`src/rtl/calc_seq.sv`:
```
// Handshaked sequencer around an external 4-bit add/sub unit: registers operands,
// captures the result and flags, and keeps an accumulator, sticky overflow and op counter.
module calc_seq #(
  parameter logic [3:0] ACC_INIT = 4'h0,
  parameter int         CNT_W    = 8
) (
  input  logic             clk,
  input  logic             rst_n,
  input  logic             cmd_valid,
  output logic             cmd_ready,
  input  logic [1:0]       cmd_op,
  input  logic [3:0]       cmd_a,
  input  logic [3:0]       cmd_b,
  output logic [3:0]       alu_x,
  output logic [3:0]       alu_y,
  output logic             alu_sel,
  input  logic [3:0]       alu_z,
  input  logic             alu_v,
  input  logic             alu_c,
  input  logic             alu_n,
  input  logic             alu_zf,
  output logic             res_valid,
  input  logic             res_ready,
  output logic [3:0]       res_z,
  output logic [3:0]       res_flags,
  output logic [3:0]       acc,
  output logic             sticky_v,
  input  logic             acc_clr,
  output logic [CNT_W-1:0] op_count
);

  typedef enum logic [1:0] {IDLE, EXEC, HOLD} state_t;

  state_t     state, state_next;
  logic       cmd_fire, res_fire;
  logic [3:0] acc_next;
  logic       sticky_next;

  always_comb begin
    state_next  = state;
    cmd_ready   = 1'b0;
    acc_next    = acc;
    sticky_next = sticky_v;
    res_fire    = res_valid & res_ready;

    case (state)
      IDLE:    cmd_ready = rst_n;
      HOLD:    cmd_ready = res_ready;
      default: cmd_ready = 1'b0;
    endcase
    cmd_fire = cmd_valid & cmd_ready;

    case (state)
      IDLE: if (cmd_fire) state_next = EXEC;
      EXEC: state_next = HOLD;
      HOLD: if (res_fire) state_next = cmd_fire ? EXEC : IDLE;
      default: state_next = IDLE;
    endcase

    // acc_next is also what an ACC op accepted on this edge operates on
    if (res_fire) begin
      acc_next    = res_z;
      sticky_next = sticky_v | res_flags[3];
    end
    if (acc_clr) begin
      acc_next    = ACC_INIT;
      sticky_next = 1'b0;
    end
  end

  always_ff @(posedge clk or negedge rst_n) begin
    if (!rst_n) begin
      state     <= IDLE;
      alu_x     <= 4'h0;
      alu_y     <= 4'h0;
      alu_sel   <= 1'b0;
      res_valid <= 1'b0;
      res_z     <= 4'h0;
      res_flags <= 4'h0;
      acc       <= ACC_INIT;
      sticky_v  <= 1'b0;
      op_count  <= '0;
    end else begin
      state    <= state_next;
      acc      <= acc_next;
      sticky_v <= sticky_next;

      if (cmd_fire) begin
        alu_x   <= cmd_op[1] ? acc_next : cmd_a;
        alu_y   <= cmd_b;
        alu_sel <= cmd_op[0];
      end

      // A result is offered exactly once; a back-to-back op reloads it from EXEC
      if (state == EXEC) begin
        res_z     <= alu_z;
        res_flags <= {alu_v, alu_c, alu_n, alu_zf};
        res_valid <= 1'b1;
      end else if (res_fire) begin
        res_valid <= 1'b0;
      end

      if (res_fire && (op_count != {CNT_W{1'b1}})) begin
        op_count <= op_count + 1'b1;
      end
    end
  end

endmodule

```
`config.mk`:
```
export PLATFORM = ihp-sg13g2
export DESIGN_NAME = calc_seq
export DESIGN_NICKNAME = d
export VERILOG_FILES = /design/src/rtl/calc_seq.sv
export SDC_FILE = /design/constraint.sdc
export NUM_CORES = 1
export LEC_CHECK = 0
export BUFFER_PORTS_ARGS = -buffer_cell sg13g2_buf_2
export CAP_MARGIN = 20
export CELL_PAD_IN_SITES_DETAIL_PLACEMENT = 1
export CELL_PAD_IN_SITES_GLOBAL_PLACEMENT = 1
export CORE_ASPECT_RATIO = 1.4
export CORE_MARGIN = 20
export CORE_UTILIZATION = 37
export CTS_BUF_LIST = sg13g2_buf_2
export DETAILED_ROUTE_END_ITERATION = 12
export PLACE_DENSITY_LB_ADDON = 0.25
export RECOVER_POWER = 50
export SLEW_MARGIN = 20
export SYNTH_ARGS = -nofsm -noshare
export SYNTH_HDL_FRONTEND = slang
export SYNTH_SLANG_ARGS = --single-unit
```
`constraint.sdc`:
```
create_clock -name clk -period 0.9 [get_ports clk]
set_input_delay 0.045 -clock clk [delete_from_list [all_inputs] [get_ports clk]]
set_output_delay 0.045 -clock clk [all_outputs]
set_load 0.005 [all_outputs]
```
==> results.py, run 1 <==
metrics = {
    "status": {
        "status": "finished, final reports clean",
    },
    "clock_network": {
        "cts-root-buf": "buf_2",
        "cts_buffer_depth": 2,
        "worstSkewPairLatency_ns": 0.24,
        "h-tree-depth": 3,
        "path_clk_slew_ns": 0.05,
        "cts_tree": "built",
        "cts_buffers": 9,
        "clock_sinks": 33,
    },
    "timing": {
        "fin_crit_sh_pct": 98.4,
        "timing.hold.ws_ns": 0.0508,
        "drv_fanout": 0,
        "relSlewSlack_pct": 90.5,
        "fmax_ghz": 1.13,
        "hold_viol": 0,
        "setup_viol": 0,
        "worstMarginPinSlew_ns": 0.238,
        "rsz0062_at_grt": "yes",
        "finalSetupTns_ns": 0,
        "min_period_ns": 0.886,
        "drv_slew": 0,
        "skew_ns": 0.00660,
    },
    "logic_synthesis": {
        "netlist_area_um2": 2580,
        "netlist_instances": 113,
        "synthTopCellsByArea": "dfrbpq_1 (63%), mux2_1 (19%), nor2b_1 (3.9%)",
        "yosys.area.top_type_share_pct": 62.7,
        "yosysWarningCount": 1,
        "synth_nets": 136,
        "ys_ff_latch": 33,
        "ys_types": 17,
        "synth_top_area_cell": "dfrbpq_1",
        "avgSynthCellArea_um2": 22.8,
        "ys_seq_area_share_pct": 62.7,
    },
    "power_and_ir_drop": {
        "p_leak_nw": 195,
        "power_density_nw_per_um2": 1340,
        "irDropWorstVdd_mv": 12.4,
    },
    "placed_design": {
        "post_dp_cell_area_um2": 3170,
        "dp_hpwl_um": 4520,
        "portBuffers": 54,
        "routabilityCongestion": 0.572,
    },
    "detailed_routing": {
        "drc_errors": 0,
        "drt_iter0_drc": 41,
        "dr.pass1.iters": 4,
        "postRouteAntennaNets": 0,
        "vias": 1142,
        "wire_per_inst_um": 26.6,
        "drt_wl_total_um": 5750,
        "via_per_inst": 5.29,
    },
    "critical_path": {
        "cp_max_fo": 5,
        "required_ns": 1.02,
        "crit_path_start_kind": "input pin",
        "endpoint_kind": "register",
        "critPathKind": "in2reg",
        "critPathArrivalTime_ns": 1.01,
    },
    "floorplan": {
        "io_pins": 55,
        "die_w_um": 111,
        "core_um2": 6620,
        "die_h_um": 139,
        "tapCellCount": 0,
        "rows": 25,
        "die-area_um2": 15300,
        "start_util_pct": 39.0,
    },
    "job": {
        "drv_cap": 0,
    },
    "min_path": {
        "min-delay-path-class": "in2reg",
    },
    "global_route": {
        "grt_usage_pct": 5.28,
        "busiest_layer": "Metal2",
        "grt_pass1_wl_um": 8420,
        "use_metal3_pct": 7.11,
        "grt.metal4_usage_pct": 0,
        "grt_pass1_vias": 1239,
        "use_metal2_pct": 15.0,
        "antenna_found_initial": 0,
        "grt_max_degree": 9,
        "grt-ovfl-total": 0,
    },
    "final_layout": {
        "nNetsFinal": 234,
        "final_util_pct": 54.0,
        "drive_above_1_share_pct": 31.5,
        "design_area_um2": 3580,
        "n_antenna_cell": 0,
        "syn_to_final_growth_pct": 38.6,
    },
}
==> power breakdown <==
part / internal (mW) / total [mW] / switching (mW)
registers: 2.73 / 2.96 / 0.225
logic: 0.782 / 1.27 / 0.492
clock network: 0.220 / 0.559 / 0.339
==> cell type report <==
| class | count | area (um2) |
|---|---|---|
| fillers | 427 | 3050 |
| flip-flops and latches | 33 | 1620 |
| multi-input cells | 73 | 925 |
| repair buffers | 91 | 896 |
| clock buffers | 9 | 81.6 |
| clock inverters | 7 | 38.1 |
| inverters | 3 | 16.3 |
==> sequential cells by signal (all words and copies together) (netlist names), 2 cells and up <==
signal / cells
state: 2
alu_x: 4
acc: 4
res_z: 4
op_count: 8
res_flags: 4
alu_y: 4
==> cell usage in the layout (no fill, tap or decap), drive strengths merged <==
cell type / synthesis / routed
buf: 4 / 86
dfrbpq: 33 / 33
nand4: 2 / 2
nor2: 8 / 8
nor2b: 11 / 11
dlygate4sd3: 0 / 14
inv: 3 / 10
mux2: 28 / 28
nand2b: 5 / 5
nand3: 3 / 3
o21ai: 3 / 3
nand2: 6 / 6
and2: 1 / 1
a21oi: 6 / 6
==> logic make-up (layout without fill, tap and decap cells) <==
logic type	after synthesis	in the layout	synth area share (%)
AO/OA/AOI/OAI	9	9	3.16
buffers and inverters	7	110	2.32
flip-flops	33	33	62.7
multiplexers	28	28	19.8
AND/OR/NAND/NOR	36	36	12.1
==> routing by layer <==
layer | up-vias | wire length [um]
Metal1 | 617 | -
Metal2 | 517 | 3410
Metal3 | 8 | 2250
Metal4 | 0 | 82
Metal5 | - | 0
==> worst max-delay path, stage by stage <==
cell           delay [ns]
dlygate4sd3_1        0.37
buf_2                0.10
buf_2                0.10
nor2b_1              0.09
mux2_1               0.12
mux2_1               0.09
mux2_1               0.09
==> metrics by stage <==
stage	worst slack (ns)	std cells	total power, mW
after global routing	-0.0668	216	5.05
after floorplan	0.0118	113	3.54
after CTS	0.00367	211	4.86
final	0.0141	216	4.79
after global placement	0.0154	181	4.17
after detailed placement	-0.00763	181	4.24
==> what timing repair did <==
| item | 4_1_cts | 5_1_grt |
|---|---|---|
| pin swaps | 2 | 6 |
| setup endpoints to repair | 11 | 17 |
| gates resized for setup | 3 | 9 |
| hold endpoints to repair | 14 | 0 |
| setup buffers | 0 | 5 |
| hold buffers | 14 | 0 |
==> cells in the mapped netlist, drive strengths merged <==
library cell,instances
buf,4
nor2b,11
inv,3
a21oi,6
nand2b,5
nand2,6
nand4,2
nor2,8
and2,1
nand3,3
mux2,28
dfrbpq,33
o21ai,3
==> worst paths after layout <==
| check | from | end | slack [ns] | depth (start not counted) |
|---|---|---|---|---|
| setup / recovery | acc_clr | alu_x[2] | 0.01 | 7 |
| max in group asynchronous | rst_n | op_count[4] | 0.33 | 3 |
| hold reg to reg | sticky_v | sticky_v | 0.30 | 2 |
| hold / removal | cmd_valid | state[0] | 0.05 | 4 |
| min in group asynchronous | rst_n | res_z[2] | 0.25 | 2 |
| setup reg to reg | res_valid | alu_x[0] | 0.02 | 4 |
Note: power is estimated with default switching activity, not from simulation.
==> run 2: changes to the inputs <==
--- a/config.mk
+++ b/config.mk
@@ -11,12 +11,11 @@
 export CELL_PAD_IN_SITES_GLOBAL_PLACEMENT = 1
 export CORE_ASPECT_RATIO = 1.4
 export CORE_MARGIN = 20
-export CORE_UTILIZATION = 37
+export CORE_UTILIZATION = 30
 export CTS_BUF_LIST = sg13g2_buf_2
 export DETAILED_ROUTE_END_ITERATION = 12
 export PLACE_DENSITY_LB_ADDON = 0.25
 export RECOVER_POWER = 50
-export SLEW_MARGIN = 20
 export SYNTH_ARGS = -nofsm -noshare
 export SYNTH_HDL_FRONTEND = slang
 export SYNTH_SLANG_ARGS = --single-unit
==> constraint.sdc (replaced) <==
create_clock -name clk -period 0.8 [get_ports clk]
set_input_delay 0.04 -clock clk [delete_from_list [all_inputs] [get_ports clk]]
set_output_delay 0.04 -clock clk [all_outputs]
set_load 0.005 [all_outputs]
==> run 2 against run 1 <==
Clock power grew 17%. Via count is 2.5% higher. Total power increased by 16%. Combinational power rose by 26%. The flow now finishes with violations (negative setup slack).
==> results.py, run 2 (synthesized netlist as in run 1, its figures left out) <==
metrics = {
    "detailed_routing": {
        "wl_metal4_um": 12,
        "wl_metal3_um": 2660,
        "drc_errors": 0,
        "wire_per_inst_um": 28.4,
        "drt_wl_total_um": 6500,
        "via_per_inst": 5.11,
        "vias": 1171,
        "postRouteAntennaNets": 0,
        "dr.pass1.iters": 4,
        "routed.top_layer": "Metal4",
        "drt_iter0_drc": 49,
        "metal2_length_um": 3820,
    },
    "clock_network": {
        "cts_buffer_depth": 2,
        "clock_sinks": 33,
        "cts_tree": "built",
        "worstSkewPairLatency_ns": 0.25,
        "cts_buffers": 9,
        "cts-root-buf": "buf_2",
        "h-tree-depth": 3,
        "path_clk_slew_ns": 0.06,
    },
    "critical_path": {
        "r2r-start": "res_valid",
        "cp_max_fo": 6,
        "rrSetupSlack_ns": -0.10,
        "endpoint_kind": "register",
        "critPathKind": "reg2reg",
        "required_ns": 0.93,
        "crit_path_start_kind": "register",
        "r2r_cells": 4,
        "r2r_end": "alu_x[0]",
        "critPathArrivalTime_ns": 1.03,
    },
    "placed_design": {
        "portBuffers": 54,
        "post_dp_cell_area_um2": 3270,
        "dp_hpwl_um": 4950,
        "routabilityCongestion": 0.522,
    },
    "final_layout": {
        "final_common_cell": "buf_2",
        "largest_register": "op_count",
        "seqCellArea_um2": 1620,
        "largest_reg_flops": 8,
        "drive_above_1_share_pct": 33.2,
        "fill_cells": 563,
        "design_area_um2": 3710,
        "mostFrequentLayoutCells": "buf_2 (60), buf_1 (35), dfrbpq_1 (30)",
        "multi_input_area_um2": 929,
        "syn_to_final_growth_pct": 43.8,
        "nNetsFinal": 247,
        "n_antenna_cell": 0,
        "final_util_pct": 45.1,
    },
    "global_route": {
        "grt_pass1_vias": 1303,
        "antenna_found_initial": 0,
        "grt_pass1_wl_um": 9530,
        "grt_usage_pct": 5.21,
        "grt-ovfl-total": 0,
        "grt_max_degree": 9,
    },
    "status": {
        "violations": "negative setup slack",
        "status": "complete, but fails checks",
    },
    "timing": {
        "fin_ws_ns": -0.101,
        "fin_crit_sh_pct": 113,
        "skew_ns": 0.00573,
        "drv_fanout": 0,
        "drv_slew": 0,
        "hold_viol": 0,
        "relSlewSlack_pct": 91.0,
        "rsz0062_at_grt": "yes",
        "setup_viol": 15,
        "min_period_ns": 0.901,
        "worstMarginPinSlew_ns": 0.225,
        "fmax_ghz": 1.11,
    },
    "power_and_ir_drop": {
        "power_density_nw_per_um2": 1500,
        "irDropWorstVdd_mv": 12.4,
        "finalPower_mw": 5.55,
        "p_leak_nw": 288,
    },
    "floorplan": {
        "core_um2": 8230,
        "die-area_um2": 17700,
        "die_w_um": 118,
        "io_pins": 55,
        "start_util_pct": 31.3,
        "tapCellCount": 0,
        "die_h_um": 150,
        "rows": 28,
    },
    "min_path": {
        "holdPathEnd": "alu_x[3]",
        "hp-start": "cmd_a[3]",
        "holdPathStages": 3,
        "min-delay-path-class": "in2reg",
    },
    "job": {
        "drv_cap": 0,
    },
}
[run 2: worst max-delay path by stage]
| stage | endpoint | cells after the start | from |
|---|---|---|---|
| after floorplan | alu_x[0] | 5 | res_valid |
| after global placement | alu_sel | 5 | state[1] |
| after detailed placement | alu_x[0] | 5 | state[1] |
| after CTS | alu_x[0] | 4 | res_valid |
| after global routing | alu_x[0] | 4 | res_valid |
| final | alu_x[0] | 4 | res_valid |
[run 2: metal layers]
metal,vias to the layer above,GRT usage [%]
Metal2,529,14.1
Metal1,636,-
Metal3,6,7.63
Metal4,0,0
Metal5,-,0
[run 2: cell type report]
class                   count  area share (%)
clock inverters             7            1.03
flip-flops and latches     33            43.7
repair buffers            104            27.6
clock buffers               9            2.20
inverters                   3           0.440
multi-input cells          73            25.0
[run 2: stage by stage]
stage                     std cells  hold slack (ns)  setup WS [ns]  setup TNS [ns]
after global routing            229           0.0549         -0.118           -1.53
final                           229           0.0910         -0.101          -0.651
after floorplan                 113            0.121        -0.0544          -0.272
after detailed placement        192            0.231         -0.162           -1.55
after global placement          192            0.227         -0.124           -1.11
after CTS                       226           0.0776        -0.0982          -0.801
[run 2: worst max-delay path, cell delays in order, from the launching register on]
cell and delay, ns:
dfrbpq_2 0.20, and2_2 0.15, mux2_1 0.19, mux2_1 0.12, mux2_1 0.12
[run 2: what timing repair did]
item,in CTS,in global routing
endpoints found under the setup margin,19,27
hold buffers,15,0
pin swaps,6,3
setup buffers,3,3
endpoints found under the hold margin,15,0
gates resized for setup,9,2
[run 2: power by group]
group,internal (mW),switching [mW],total (mW)
clock network,0.247,0.405,0.653
registers,3.08,0.209,3.29
logic,0.962,0.643,1.60
==> run 3: changes to the inputs <==
--- a/config.mk
+++ b/config.mk
@@ -5,7 +5,6 @@
 export SDC_FILE = /design/constraint.sdc
 export NUM_CORES = 1
 export LEC_CHECK = 0
-export BUFFER_PORTS_ARGS = -buffer_cell sg13g2_buf_2
 export CAP_MARGIN = 20
 export CELL_PAD_IN_SITES_DETAIL_PLACEMENT = 1
 export CELL_PAD_IN_SITES_GLOBAL_PLACEMENT = 1
@@ -14,8 +13,10 @@
 export CORE_UTILIZATION = 30
 export CTS_BUF_LIST = sg13g2_buf_2
 export DETAILED_ROUTE_END_ITERATION = 12
+export DONT_BUFFER_PORTS = 1
 export PLACE_DENSITY_LB_ADDON = 0.25
 export RECOVER_POWER = 50
+export SETUP_SLACK_MARGIN = 0.02
 export SYNTH_ARGS = -nofsm -noshare
 export SYNTH_HDL_FRONTEND = slang
 export SYNTH_SLANG_ARGS = --single-unit
==> run 3 against run 2 <==
Wire length fell by 10%. The run ends with negative hold slack, max-fanout violations, negative setup slack unresolved. Sequential power is 1% higher. First-iteration DRC count decreased by 27%. Non-clock buffer count is 52 lower. Highest routed layer unchanged. Sequential share of layout area grew 4.9 points. Worst hold slack worse by 0.25 ns. Die area unchanged. Total power down 6.0%. Register-to-register slack about the same. Clock power decreased by 2%. Cell count is 23% lower. Core utilization down 4.5 points. Largest power group unchanged.
==> results.py, run 3 (synthesized netlist as in run 1, its figures left out) <==
metrics = {
    "status": {
        "status": "complete, but fails checks",
        "violations": "negative hold slack, max-fanout violations, negative setup slack",
    },
    "critical_path": {
        "cpMaxStageDelayCell": "dfrbpq_2",
        "crit_family": "simple AND/OR/NAND/NOR gates",
        "r2r-start": "res_valid",
        "crit_buf_inv": 1,
        "critPathArrivalTime_ns": 1.02,
        "endpoint_kind": "register",
        "rrSetupSlack_ns": -0.1,
        "critPathKind": "reg2reg",
        "required_ns": 0.92,
        "slowest_delay_ns": 0.20,
        "startpoint": "res_valid",
        "cp_max_fo": 5,
        "crit_chain": "and2_2 > buf_1 > nand4_1 > mux2_1",
        "crit_path_start_kind": "register",
    },
    "clock_network": {
        "cts_tree": "built",
        "cts_buffer_depth": 2,
        "worstSkewPairLatency_ns": 0.25,
        "path_clk_slew_ns": 0.06,
        "cts_buffers": 9,
        "h-tree-depth": 3,
        "clock_sinks": 33,
        "cts-root-buf": "buf_2",
    },
    "detailed_routing": {
        "vias": 1006,
        "drt_iter0_drc": 36,
        "postRouteAntennaNets": 0,
        "wire_per_inst_um": 32.9,
        "dr.pass1.iters": 4,
        "via_per_inst": 5.68,
        "drc_errors": 0,
        "drt_wl_total_um": 5830,
    },
    "floorplan": {
        "core_um2": 8230,
        "die_h_um": 150,
        "start_util_pct": 31.3,
        "io_pins": 55,
        "die_w_um": 118,
        "die-area_um2": 17700,
        "rows": 28,
        "tapCellCount": 0,
    },
    "global_route": {
        "use_metal3_pct": 6.52,
        "grt.metal4_usage_pct": 0,
        "grt-ovfl-total": 0,
        "grt_pass1_vias": 1104,
        "grt_max_degree": 35,
        "use_metal2_pct": 12.8,
        "busiest_layer": "Metal2",
        "grt_pass1_wl_um": 8300,
        "antenna_found_initial": 0,
        "grt_usage_pct": 4.61,
    },
    "power_and_ir_drop": {
        "p_leak_nw": 314,
        "switching_share_pct": 22.2,
        "intPower_mw": 4.06,
        "power_density_nw_per_um2": 1560,
        "seq_power_share_pct": 63.8,
        "comb_power_share_pct": 23.9,
        "switchingPower_mw": 1.16,
        "irDropWorstVdd_mv": 13.8,
        "clock_power_share_pct": 12.3,
    },
    "final_layout": {
        "design_area_um2": 3340,
        "largest_reg_flops": 8,
        "mostFrequentLayoutCells": "dfrbpq_1 (30), mux2_1 (27), buf_1 (22)",
        "drive_above_1_share_pct": 21.5,
        "n_antenna_cell": 0,
        "syn_to_final_growth_pct": 29.3,
        "largest_register": "op_count",
        "final_common_cell": "dfrbpq_1",
        "layout.cells.non_filler": 177,
        "nNetsFinal": 195,
    },
    "timing": {
        "drv_fanout": 1,
        "timing.hold.ws_ns": -0.155,
        "drv_slew": 0,
        "fin_crit_sh_pct": 112,
        "setup_viol": 11,
        "skew_ns": 0.0108,
        "worstMarginPinSlew_ns": 0.243,
        "fmax_ghz": 1.12,
        "relSlewSlack_pct": 90.3,
        "min_period_ns": 0.896,
        "fin_ws_ns": -0.0958,
        "rsz0062_at_grt": "yes",
        "hold_viol": 5,
    },
    "job": {
        "drv_cap": 0,
    },
    "placed_design": {
        "portBuffers": 0,
        "dp_hpwl_um": 4030,
        "post_dp_cell_area_um2": 2750,
        "dp.cells": 134,
        "pre_cts_slack_ns": -0.117,
        "routabilityCongestion": 0.523,
    },
    "min_path": {
        "min-delay-path-class": "in2reg",
        "hp-start": "acc_clr",
    },
}
[run 3: cell types whose count changed in the layout (fill, tap and decap cells not counted), moves of 4 or more]
cell / before / now
buf_2: 60 / 15
buf_1: 35 / 22
a21oi_2: 1 / 5
a21oi_1: 5 / 1
dlygate4sd3_1: 15 / 19
[run 3: metal layers]
metal	up-vias	routed length (um)
Metal2	467	3400
Metal1	533	-
Metal5	-	0
Metal4	0	37
Metal3	6	2400
[run 3: cell type report]
class                   count  area, um2
clock buffers               9       81.6
clock inverters             7       38.1
fillers                   551       4890
inverters                   3       16.3
multi-input cells          73        954
flip-flops and latches     33       1620
repair buffers             52        624
[run 3: power groups by stage]
stage | Clock (mW) | Combinational, mW | Sequential [mW]
after floorplan | 0 | 0.668 | 3.36
after global placement | 0 | 1.04 | 3.38
after detailed placement | 0 | 1.06 | 3.39
after CTS | 0.663 | 1.19 | 3.35
after global routing | 0.731 | 1.38 | 3.38
final | 0.639 | 1.25 | 3.33
[run 3: worst register-to-register path: cells and delay by family, from the launching register on]
family        cells  stage delay [ns]
buf+inv           1             0.09
simple gates      2             0.30
mux               1             0.18
flops             1             0.20
[run 3: timing repair]
action | in CTS | in global routing
endpoints found under the hold margin | 52 | 41
gates resized for setup | 14 | 5
setup endpoints to repair | 21 | 29
hold buffers | 14 | 6
gates cloned | 0 | 0
pin swaps | 11 | 4
setup buffers | 6 | 1
[run 3: worst paths after layout]
kind                       cells past startpoint     endpoint
setup / recovery                               4  op_count[3]
hold / removal                                 1     sticky_v
setup reg to reg                               4  op_count[3]
hold reg to reg                                1     alu_x[2]
max in group asynchronous                      2     alu_x[0]
min in group asynchronous                      2  op_count[2]
[run 3: per-stage QoR]
stage	utilization, %	TNS (ns)	hold WS [ns]	power [mW]
final	40.5	-0.591	-0.155	5.22
after global routing	40.5	-1.51	-0.186	5.49
after CTS	38.9	-0.656	-0.166	5.20
after detailed placement	33.4	-1.37	0.109	4.45
after global placement	33.4	-1.01	0.106	4.41
after floorplan	-	-0.272	0.121	4.03
